$ cat src/rtl/controle_divisao.sv
// rtl/controle_divisao.sv - 4-bit unsigned restoring divider with three-state control FSM
//
// Ports:
//   clk      - single clock, all state changes on its rising edge
//   rst_n    - synchronous active-low reset
//   start    - division request, sampled only in IDLE
//   A, B     - unsigned dividend / divisor, latched when start is accepted
//   Q, R     - registered quotient / remainder, held until the next result
//   busy     - high in CALC and DONE
//   done     - one-cycle pulse while Q, R and div_zero carry a fresh result
//   div_zero - set when the last completed operation had a zero divisor
module controle_divisao (
    input  logic       clk,
    input  logic       rst_n,
    input  logic       start,
    input  logic [3:0] A,
    input  logic [3:0] B,
    output logic [3:0] Q,
    output logic [3:0] R,
    output logic       busy,
    output logic       done,
    output logic       div_zero
);

    typedef enum logic [1:0] {
        IDLE = 2'd0,
        CALC = 2'd1,
        DONE = 2'd2
    } state_t;

    state_t     state;
    logic [4:0] partRem;   // partial remainder
    logic [3:0] shiftReg;  // dividend bits shift out the top, quotient bits shift in the bottom
    logic [3:0] divisor;
    logic [1:0] stepCnt;

    logic [4:0] shifted;
    logic [5:0] diffFull;
    logic       noBorrow;
    logic [4:0] nextRem;
    logic [3:0] nextShift;
    logic       unusedRemTop;

    // One restoring step. The subtraction is done as an add of the one's
    // complement plus one; a carry out of bit 4 means the divisor fit.
    always_comb begin
        shifted   = {partRem[3:0], shiftReg[3]};
        diffFull  = {1'b0, shifted} + {1'b0, ~{1'b0, divisor}} + 6'd1;
        noBorrow  = diffFull[5];
        nextRem   = noBorrow ? diffFull[4:0] : shifted;
        nextShift = {shiftReg[2:0], noBorrow};
    end

    // After every step the remainder is below the divisor, so its top bit is
    // always zero and never feeds the next shift.
    assign unusedRemTop = partRem[4];

    always_ff @(posedge clk) begin
        if (!rst_n) begin
            state    <= IDLE;
            partRem  <= 5'd0;
            shiftReg <= 4'd0;
            divisor  <= 4'd0;
            stepCnt  <= 2'd0;
            Q        <= 4'd0;
            R        <= 4'd0;
            busy     <= 1'b0;
            done     <= 1'b0;
            div_zero <= 1'b0;
        end else begin
            case (state)
                IDLE: begin
                    done <= 1'b0;
                    busy <= 1'b0;
                    if (start) begin
                        divisor  <= B;
                        partRem  <= 5'd0;
                        shiftReg <= A;
                        stepCnt  <= 2'd3;
                        busy     <= 1'b1;
                        if (B == 4'd0) begin
                            // Zero divisor skips the datapath entirely.
                            Q        <= 4'hF;
                            R        <= A;
                            div_zero <= 1'b1;
                            done     <= 1'b1;
                            state    <= DONE;
                        end else begin
                            state <= CALC;
                        end
                    end
                end
                CALC: begin
                    partRem  <= nextRem;
                    shiftReg <= nextShift;
                    stepCnt  <= stepCnt - 2'd1;
                    if (stepCnt == 2'd0) begin
                        Q        <= nextShift;
                        R        <= nextRem[3:0];
                        div_zero <= 1'b0;
                        done     <= 1'b1;
                        state    <= DONE;
                    end
                end
                DONE: begin
                    done  <= 1'b0;
                    busy  <= 1'b0;
                    state <= IDLE;
                end
                default: begin
                    done  <= 1'b0;
                    busy  <= 1'b0;
                    state <= IDLE;
                end
            endcase
        end
    end

endmodule

$ cat config.mk
export PLATFORM = asap7
export DESIGN_NAME = controle_divisao
export DESIGN_NICKNAME = d
export VERILOG_FILES = /design/src/rtl/controle_divisao.sv
export SDC_FILE = /design/constraint.sdc
export NUM_CORES = 1
export LEC_CHECK = 0
export BUFFER_PORTS_ARGS = -buffer_cell BUFx2_ASAP7_75t_R
export CORE_ASPECT_RATIO = 0.9
export CORE_MARGIN = 1
export CORE_UTILIZATION = 54
export CORNER = TC
export CTS_CLUSTER_SIZE = 12
export DETAILED_ROUTE_END_ITERATION = 7
export MAX_ROUTING_LAYER = M5
export PLACE_DENSITY = 0.77
export SLEW_MARGIN = 15
export SYNTH_ARGS = -nofsm -noshare
export SYNTH_HDL_FRONTEND = slang
export SYNTH_SLANG_ARGS = --single-unit
$ cat constraint.sdc
# times in ps, capacitances in fF
create_clock -name clk -period 580 [get_ports clk]
set_input_delay 116 -clock clk [delete_from_list [all_inputs] [get_ports clk]]
set_output_delay 116 -clock clk [all_outputs]
set_load 0.5 [all_outputs]
==> summary.txt, run 1 <==
GRT
  • Pin count of the biggest net entering global routing: 28
  • First-pass GRT wire length: 658 um
  • Grt total ovfl: 0
  • Vias in the first global route: 1521
  • Total track usage: 9.052%

Floorplanning
  • Die Y: 8.019 um
  • CORE AREA: 37.66 um2
  • Die footprint: 69.67 um2
  • FP Rows: 21
  • Number of top-level pins: 22
  • Initial Utilization: 57.72%
  • Die width: 8.688 um

Layout
  • Fin cells: 225
  • Share of layout cells above drive strength 1: 42.62%
  • Fill count: 205
  • Nets: 196
  • Post-route cell area: 24.25 um2
  • N_diodes: 0
  • Area Overhead vs Synth: 11.53%

Worst setup path
  • Startpoint types: register
  • Reg-to-reg endpoint: partRem[3]
  • Reg-to-reg slack, setup: 283 ps
  • Data arrival, critical path: 337 ps
  • Worst Setup Path Type: register to register
  • Worst reg2reg path depth: 4
  • Critical path's top delay family: simple AND/OR/NAND/NOR gates
  • CP Data Required Time: 620 ps
  • Critical-path top delay cell: DFFHQNx1
  • CP peak stage delay: 105 ps
  • CP Max Fanout: 17
  • Worst r2r src: state[1]
  • Worst path buffer plus inverter count: 0
  • Crit. End Element: register
  • CP Cell Sequence: NAND2x1 > OR4x1 > AOI21x1 > OA31x2

Clock network
  • Clock Tree Buf Depth: 2
  • Number of hold buffers added after CTS: 0
  • Postcts setup bufs: 0
  • H-Tree Depth: 1
  • Root Driver: BUFx2
  • Worst-Skew Late Latency: 50 ps
  • Clock Pin Slew Worst Setup and Hold Paths: 44 ps
  • Post-cts sizing count: 0
  • CTS Buf Count: 3
  • CTS tree: built
  • # clock sinks: 27

Yosys
  • Adder-cell share of the synthesized area: 0.9390%
  • Top-area cell type share of the netlist area: 36.22%
  • Cells after synthesis: 165
  • Compound-Gate Fraction of Synth Area: 35.55%
  • Ys Warns: 1
  • Distinct cells, synth: 30
  • Simple-gate portion of the synthesized area: 17.71%
  • Largest family of logic cells by synthesized area: compound AO/OA/AOI/OAI gates
  • Post-synthesis register bit count: 27
  • Synth top area cells: DFFHQNx1 (36%), OA211x2 (9.1%), OA31x2 (8.0%)
  • Cell area after synthesis: 21.74 um2
  • XOR/XNOR share of the synthesized area: 2.213%
  • Syn nets: 177
  • Cell taking the most area after synthesis: DFFHQNx1
  • Sequential area share after synthesis: 36.22%
  • Synthesized area per cell: 0.1318 um2

Routing
  • Vias per cell: 6.778
  • Post-route ant nets: 0
  • Wire per inst: 1.689 um
  • Final wirelength: 380 um
  • Wl on M2: 158 um
  • WL M4: 27 um
  • DR iter-0 viols: 28
  • Highest Signal Layer: M5
  • First-pass DRT Iterations: 3
  • WL M3: 185 um
  • DR vias: 1525
  • DRC viols: 0

Pwr
  • Combinational power share: 29.0%
  • Sw Share: 30.10%
  • Clk pwr share: 18.1%
  • P per Cell Area: 5215 mW/mm2
  • P_int: 88.36 uW
  • VDD IR max: 1.761 mV
  • Switching pwr: 38.05 uW
  • Reg power frac: 52.8%
  • Lkg Pwr: 0.02025 uW

Run status
  • Status: completed

Placed design
  • Dpl ws: 261.1 ps
  • Placed cell count: 221
  • Routability cong.: 0.5287
  • Placed Instance Area: 23.95 um2
  • # port buffers: 21
  • Post-DP HPWL: 297.2 um

Timing
  • Minimum clock period: 296.8 ps
  • Hold violation total from the final report: 0
  • Clk_skew: 4.285 ps
  • Hold_ws: 75.48 ps
  • Setup WS post-layout: 283.2 ps
  • Slew margin rel.: 57.38%
  • Worst-Margin Slew: 136.4 ps
  • RSZ-0062 raised after global routing: false
  • Share of the cycle needed by the critical path after routing: 51.18%
  • Setup TNS: 0 ps
  • Slew Limit Fails: 0
  • Max Clock Freq: 3.369 GHz
  • Endpoints failing setup: 0

Run
  • Max Cap Viol: 0

Min path
  • WHS Path Cells: 2
  • Min-Delay Endpoint: stepCnt[1]
  • Hold Startpoint: stepCnt[1]
  • Hold Crit Class: register to register
[layout make-up]
| class | count | area, um2 | share of cell area (%) |
|---|---|---|---|
| clock buffers | 4 | 0.2916 | 1.203 |
| inverters | 24 | 1.064 | 4.390 |
| multi-input cells | 107 | 12.26 | 50.57 |
| repair buffers | 21 | 1.531 | 6.314 |
| flip-flops and latches | 27 | 7.873 | 32.47 |
| well taps | 42 | 1.225 | 5.051 |
[cell usage after synthesis]
library cell	n
FAx1	1
OR4x2	1
XNOR2x2	2
AND4x1	4
NAND2x1	14
AOI211x1	1
OAI21x1	1
AOI21x1	2
OR3x1	3
OA21x2	14
OR4x1	2
AO21x1	10
OR2x2	6
AO22x1	2
OAI22x1	1
AO32x1	1
OA211x2	17
INVx2	1
AND3x1	9
AND2x4	1
AO221x1	2
BUFx2	5
BUFx3	2
AOI221x1	1
DFFHQNx1	27
INVx1	23
OA31x2	8
AOI22x1	1
XOR2x2	1
AND2x2	2
[registers in the layout, indices dropped and copies added (netlist names)]
name and cells:
Q 4, R 4, div_zero 1, shiftReg 4, done 1, stepCnt 2
busy 1, divisor 4, partRem 4, state 2
[layout by cell type (no fill, tap or decap), types with 3 or more instances in the layout]
cell and n:
OR2x2 6, OR3x1 3, AND3x1 9, BUFx2 25, INVx1 23, OA31x2 8
OA21x2 14, AND4x1 4, AO21x1 10, OA211x2 17, NAND2x1 14, DFFHQNx1 27
[worst reg2reg max path, stage by stage, from the launching register on]
cell	delay [ps]
DFFHQNx1	105
NAND2x1	76
OR4x1	55
AOI21x1	19
OA31x2	32
[per-stage QoR]
| stage | power (uW) | util [%] |
|---|---|---|
| after floorplan | 99.72 | - |
| after global placement | 105.4 | 63.61 |
| after global routing | 130.6 | 64.38 |
| after CTS | 126.7 | 64.38 |
| final | 126.4 | 64.38 |
| after detailed placement | 105.9 | 63.61 |
[logic make-up (layout without fill, tap and decap cells)]
family                     count (synthesis)  after routing
buffers and inverters                     31             49
AOI/OAI and AO/OA                         61             61
and+or+nand+nor                           42             42
adders and majority gates                  1              1
xor gates and xnor gates                   3              3
DFF                                       27             27
[worst max path at each step]
stage,startpoint,endpoint,slack (ps),depth (start not counted)
floorplan,B[2],R[3],289,5
global placement,B[2],R[0],263,6
detailed placement,B[2],R[0],261,6
CTS,state[1],partRem[3],285,4
global route,state[1],partRem[3],277,4
finish,state[1],partRem[3],283,4
[power by group through the flow]
stage	clock network (uW)	logic [uW]	registers [uW]
after floorplan	0	31.2	68.6
after global placement	0	36.2	69.2
after detailed placement	0	36.6	69.3
after CTS	23.2	36.7	66.8
after global routing	24.9	38.5	67.2
final	22.9	36.7	66.8
[layer usage]
metal  vias up  track usage, %
M4          15           2.273
M6           0               -
M3          73           14.06
M7           -               -
M2         815           15.89
M5           0           1.395
M1         622               -
(Power assumes the default switching activity.)
==> run 2, diff against run 1 <==
--- a/config.mk
+++ b/config.mk
@@ -5,10 +5,11 @@
 export SDC_FILE = /design/constraint.sdc
 export NUM_CORES = 1
 export LEC_CHECK = 0
+export ABC_AREA = 1
 export BUFFER_PORTS_ARGS = -buffer_cell BUFx2_ASAP7_75t_R
 export CORE_ASPECT_RATIO = 0.9
 export CORE_MARGIN = 1
-export CORE_UTILIZATION = 54
+export CORE_UTILIZATION = 52
 export CORNER = TC
 export CTS_CLUSTER_SIZE = 12
 export DETAILED_ROUTE_END_ITERATION = 7
==> constraint.sdc (replaced) <==
# times in ps, capacitances in fF
create_clock -name clk -period 240 [get_ports clk]
set_input_delay 48 -clock clk [delete_from_list [all_inputs] [get_ports clk]]
set_output_delay 48 -clock clk [all_outputs]
set_load 0.5 [all_outputs]
==> summary.txt, run 2 <==
Run status
  • Status: finished with violations
  • Failing checks: setup timing

Clock network
  • Worst-Skew Late Latency: 51 ps
  • # clock sinks: 27
  • Clock Tree Buf Depth: 2
  • Clock Pin Slew Worst Setup and Hold Paths: 45 ps
  • CTS tree: built
  • Root Driver: BUFx2
  • CTS Buf Count: 3
  • H-Tree Depth: 1

Layout
  • Nets: 226
  • Share of layout cells above drive strength 1: 42.25%
  • Fin util: 65.89%
  • Fin cells: 257
  • Commonest non-fill, non-tap cells in the layout: DFFHQNx1 (27), BUFx2 (25), INVx1 (24), BUFx3 (21), AOI21x1 (19)
  • N_diodes: 0
  • Commonest non-fill, non-tap cell in the layout: DFFHQNx1
  • Area Overhead vs Synth: 21.77%

GRT
  • Total track usage: 9.219%
  • Grt total ovfl: 0
  • Vias in the first global route: 1524
  • Pin count of the biggest net entering global routing: 18
  • First-pass GRT wire length: 646 um

Pwr
  • Switching pwr: 116.2 uW
  • Lkg Pwr: 0.02318 uW
  • Reg power frac: 46.4%
  • P_int: 227.2 uW
  • VDD IR max: 4.109 mV
  • Power Total: 343.4 uW
  • Clk pwr share: 16.3%
  • Combinational power share: 37.3%
  • Sw Share: 33.83%
  • P per Cell Area: 13000 mW/mm2

Yosys
  • Cell taking the most area after synthesis: DFFHQNx1
  • Top_reg_cell synth: DFFHQNx1
  • Cell area after synthesis: 21.70 um2
  • Post-synthesis register bit count: 27
  • Sequential area share after synthesis: 36.29%
  • Cells after synthesis: 173
  • Top cells by count, synth: DFFHQNx1 (27), INVx1 (26), AOI21x1 (19), NOR2x1 (15), OA21x2 (15)
  • Distinct cells, synth: 28
  • FFs w/ async S/R, synth: 0%
  • Syn nets: 185
  • Synthesized area per cell: 0.1254 um2
  • Synth top area cells: DFFHQNx1 (36%), AOI21x1 (10%), OA21x2 (7.1%)
  • Ys Warns: 1
  • Dominant cell by count in the synthesized netlist: DFFHQNx1
  • Top-area cell type share of the netlist area: 36.29%

Placed design
  • Routability cong.: 0.6269
  • Post-DP HPWL: 319.3 um
  • Placed cell count: 245
  • Dpl ws: -6.182 ps
  • # port buffers: 21

Floorplanning
  • FP Rows: 22
  • Number of top-level pins: 22
  • Die footprint: 71.58 um2
  • Die Y: 8.127 um
  • Die width: 8.808 um
  • CORE AREA: 40.10 um2
  • Initial Utilization: 54.11%

Worst setup path
  • Crit. End Element: register
  • Worst Setup Path Type: register to register
  • Worst path buffer plus inverter count: 2
  • CP peak stage delay: 75 ps
  • CP Data Required Time: 278 ps
  • CP Max Fanout: 7
  • Critical-path top delay cell: DFFHQNx1
  • Data arrival, critical path: 290 ps
  • CP Cell Sequence: INVx2 > NAND2x2 > AO21x2 > NAND2x2 > AOI21x1 > BUFx6f > OA21x2 > AOI21x1
  • Critical path's top delay family: compound AO/OA/AOI/OAI gates
  • Startpoint types: register

Min path
  • Hold Crit Class: input port to register

Timing
  • Max Clock Freq: 3.968 GHz
  • Slew margin rel.: 70.09%
  • Clk_skew: 5.477 ps
  • Share of the cycle needed by the critical path after routing: 105.0%
  • Worst-Margin Slew: 95.71 ps
  • Hold violation total from the final report: 0
  • Endpoints failing setup: 4
  • Slew Limit Fails: 0
  • RSZ-0062 raised after global routing: true
  • Minimum clock period: 252.0 ps
  • Setup WS post-layout: -12.00 ps

Routing
  • DR iter-0 viols: 20
  • First-pass DRT Iterations: 4
  • Post-route ant nets: 0
  • Wire per inst: 1.537 um
  • Vias per cell: 5.930
  • DRC viols: 0
  • Final wirelength: 395 um
  • DR vias: 1524

Run
  • Max Cap Viol: 0
## run 2: cell types whose count changed after synthesis, moves of 4 or more
cell | previous run | this run
OR2x2 | 6 | 0
OA211x2 | 17 | 4
AND3x1 | 9 | 3
AND4x1 | 4 | 0
OA31x2 | 8 | 0
AOI21x1 | 2 | 19
OAI21x1 | 1 | 10
INVx2 | 1 | 6
NOR2x1 | 0 | 15
## run 2: worst paths after layout
| check | endpoint | slack (ps) | from | depth (start not counted) |
|---|---|---|---|---|
| min reg2reg | Q[1] | 51 | Q[1] | 1 |
| min | divisor[1] | 14 | B[1] | 2 |
| max | R[1] | -12 | state[0] | 8 |
| max reg2reg | R[1] | -12 | state[0] | 8 |
## run 2: power by group through the flow
| stage | combinational [uW] | clock [uW] | sequential [uW] |
|---|---|---|---|
| 4_1_cts | 121 | 56.6 | 159 |
| 3_3_place_gp | 117 | 0 | 165 |
| 5_1_grt | 134 | 59.4 | 160 |
| 3_5_place_dp | 119 | 0 | 165 |
| 6_report | 128 | 55.9 | 159 |
| 2_1_floorplan | 94.7 | 0 | 166 |
## run 2: timing repair
action | in CTS | in global routing
hold buffers | 0 | 0
setup buffers | 2 | 6
endpoints found under the setup margin | 4 | 12
pin swaps | 2 | 18
resized for setup | 0 | 5
hold endpoints to repair | 0 | 0
cloned | 0 | 0
## run 2: area by class of cell
class | instances | area [um2]
clock buffer | 4 | 0.2916
fill | 219 | 13.68
tap | 44 | 1.283
multi-input combinational | 105 | 11.68
timing repair buffer | 45 | 3.776
inverter | 32 | 1.516
sequential | 27 | 7.873
## run 2: metrics by stage
step | cell area [um2] | TNS, ps | hold slack [ps]
6_report | 26.42 | -41.18 | 13.61
5_1_grt | 26.42 | -90.05 | 9.648
4_1_cts | 25.68 | -32.54 | 13.07
3_5_place_dp | 25.21 | -17.82 | 53.49
3_3_place_gp | 25.21 | 0 | 52.96
2_1_floorplan | 21.71 | -74.11 | 51.41
## run 2: kinds of logic (layout without fill, tap and decap cells)
family / Yosys count / after routing / synth area share (%)
fa+ha+maj: 1 / 1 / 0.9409
buf+inv: 41 / 81 / 10.69
xor+xnor: 3 / 3 / 2.218
compound gates: 63 / 63 / 33.00
flops: 27 / 27 / 36.29
simple gates: 38 / 38 / 16.87
## run 2: worst register-to-register path: stages (launching register included)
cell	delay [ps]
DFFHQNx1	75
INVx2	21
NAND2x2	11
AO21x2	31
NAND2x2	14
AOI21x1	24
BUFx6f	31
OA21x2	20
AOI21x1	11
## run 2: routing by layer
metal | routed length [um] | vias up | share of wire (%) | GRT usage (%)
M1 | - | 636 | - | -
M2 | 142 | 802 | 36 | 13.48
M3 | 217 | 62 | 55 | 16.10
M4 | 15 | 24 | 3.8 | 1.620
M5 | 19 | 0 | 4.8 | 2.816
M6 | 0 | 0 | 0 | -
M7 | 0 | - | 0 | -
==> run 3, diff against run 2 <==
==> constraint.sdc (replaced) <==
# times in ps, capacitances in fF
create_clock -name clk -period 240 [get_ports clk]
set_input_delay 12 -clock clk [delete_from_list [all_inputs] [get_ports clk]]
set_output_delay 12 -clock clk [all_outputs]
set_load 0.5 [all_outputs]
==> summary.txt, run 3 (synthesized netlist as in run 2, its figures left out) <==
Run status
  • Status: finished with violations
  • Failing checks: setup timing

Floorplanning
  • Initial Utilization: 54.11%
  • FP Rows: 22
  • Die Y: 8.127 um
  • Die footprint: 71.58 um2
  • Number of top-level pins: 22
  • Die width: 8.808 um
  • CORE AREA: 40.10 um2

Routing
  • First-pass DRT Iterations: 2
  • Wire per inst: 1.463 um
  • DRC viols: 0
  • Final wirelength: 392 um
  • Vias per cell: 6.060
  • WL M4: 21 um
  • Post-route ant nets: 0
  • DR iter-0 viols: 35
  • WL M3: 216 um
  • DR vias: 1624
  • Wl on M2: 135 um

Worst setup path
  • Critical-path top delay cell: DFFHQNx1
  • Reg-to-reg slack, setup: -10 ps
  • CP Data Required Time: 278 ps
  • CP peak stage delay: 75 ps
  • CP Max Fanout: 7
  • Reg-to-reg endpoint: R[1]
  • Data arrival, critical path: 288 ps
  • CP Cell Sequence: INVx2 > NAND2x2 > AO21x2 > NAND2x2 > AOI21x1 > BUFx6f > OA21x2 > AOI21x1
  • Worst Setup Path Type: register to register
  • Crit. End Element: register
  • Startpoint types: register
  • Worst r2r src: state[0]
  • Worst reg2reg path depth: 8

Layout
  • Fill count: 210
  • Area occupied by multi-input gates: 11.63 um2
  • Register area: 7.873 um2
  • N_diodes: 0
  • Commonest non-fill, non-tap cell in the layout: BUFx2
  • Commonest non-fill, non-tap cells in the layout: BUFx2 (38), DFFHQNx1 (27), INVx1 (23), BUFx3 (20), AOI21x1 (19)
  • Area Overhead vs Synth: 25.07%
  • Share of layout cells above drive strength 1: 45.98%
  • Nets: 237

Clock network
  • Worst-Skew Late Latency: 51 ps
  • H-Tree Depth: 1
  • # clock sinks: 27
  • Clock Pin Slew Worst Setup and Hold Paths: 44 ps
  • Clock Tree Buf Depth: 2
  • Root Driver: BUFx2
  • CTS tree: built
  • CTS Buf Count: 3

Min path
  • Hold Startpoint: rst_n
  • WHS Path Cells: 3
  • Hold Crit Class: input port to register
  • Min-Delay Endpoint: stepCnt[1]

Timing
  • Setup WS post-layout: -10.26 ps
  • Slew margin rel.: 70.09%
  • Worst-Margin Slew: 95.70 ps
  • Max Clock Freq: 3.996 GHz
  • RSZ-0062 raised after global routing: true
  • Minimum clock period: 250.3 ps
  • Hold violation total from the final report: 0
  • Share of the cycle needed by the critical path after routing: 104.3%
  • Slew Limit Fails: 0
  • Clk_skew: 5.074 ps
  • Hold_ws: 5.802 ps
  • Endpoints failing setup: 4

Pwr
  • Lkg Pwr: 0.02371 uW
  • P per Cell Area: 12690 mW/mm2
  • Power Total: 344.4 uW
  • VDD IR max: 4.225 mV

GRT
  • First-pass GRT wire length: 669 um
  • Total track usage: 9.274%
  • Pin count of the biggest net entering global routing: 18
  • Vias in the first global route: 1587
  • Grt total ovfl: 0

Placed design
  • Post-DP HPWL: 309.6 um
  • # port buffers: 21
  • Routability cong.: 0.6014

Run
  • Max Cap Viol: 0
run 3: changes by cell type in the layout (fill, tap and decap cells not counted), sizes merged:
| cell | before | now |
|---|---|---|
| BUF | 49 | 60 |
run 3: critical path: cells and delay by family, from the launching register on:
| kind | cells | cell delay [ps] |
|---|---|---|
| AOI/OAI and AO/OA | 4 | 85 |
| buffers and inverters | 2 | 51 |
| DFF | 1 | 75 |
| and+or+nand+nor | 2 | 24 |
run 3: layer usage:
layer	share of wire [%]	global-route usage [%]	vias to the layer above
M3	55	16.10	73
M5	4.8	2.756	0
M4	5.4	1.505	22
M6	0	-	0
M2	34	13.86	871
M7	0	-	-
M1	-	-	658
run 3: repair_timing:
item,4_1_cts,5_1_grt
endpoints found under the hold margin,9,0
setup buffers,2,4
resized for setup,0,5
cloned,0,0
hold buffers,13,0
pin swaps,2,6
setup endpoints to repair,6,12
run 3: how the worst max path moves through the flow:
stage	to	startpoint	slack (ps)
after floorplan	R[1]	state[1]	-16
after global routing	R[2]	state[0]	-17
after global placement	R[2]	state[0]	0.4
after CTS	R[1]	state[0]	-10
after detailed placement	R[1]	state[0]	-6
final	R[1]	state[0]	-10
run 3: power breakdown:
part / total [uW] / switching [uW] / internal (uW)
clock: 55.9 / 38.8 / 17.1
combinational: 129 / 68.6 / 60.2
sequential: 160 / 8.60 / 151
total: 344 / 116 / 228
run 3: final cells by class:
class	instances	area share, %
sequential	27	29.02
clock buffer	4	1.075
inverter	32	5.642
timing repair buffer	56	16.66
multi-input combinational	105	42.88
tap	44	4.729
run 3: stage by stage:
stage | instances | util (%) | cell area [um2] | setup WS (ps) | TNS [ps]
3_3_place_gp | 245 | 62.87 | 25.21 | 0.3865 | 0
5_1_grt | 268 | 67.67 | 27.13 | -17.19 | -69.41
4_1_cts | 264 | 66.40 | 26.62 | -10.20 | -32.51
6_report | 268 | 67.67 | 27.13 | -10.26 | -33.18
3_5_place_dp | 245 | 62.87 | 25.21 | -5.662 | -14.70
2_1_floorplan | 173 | - | 21.71 | -16.12 | -74.11
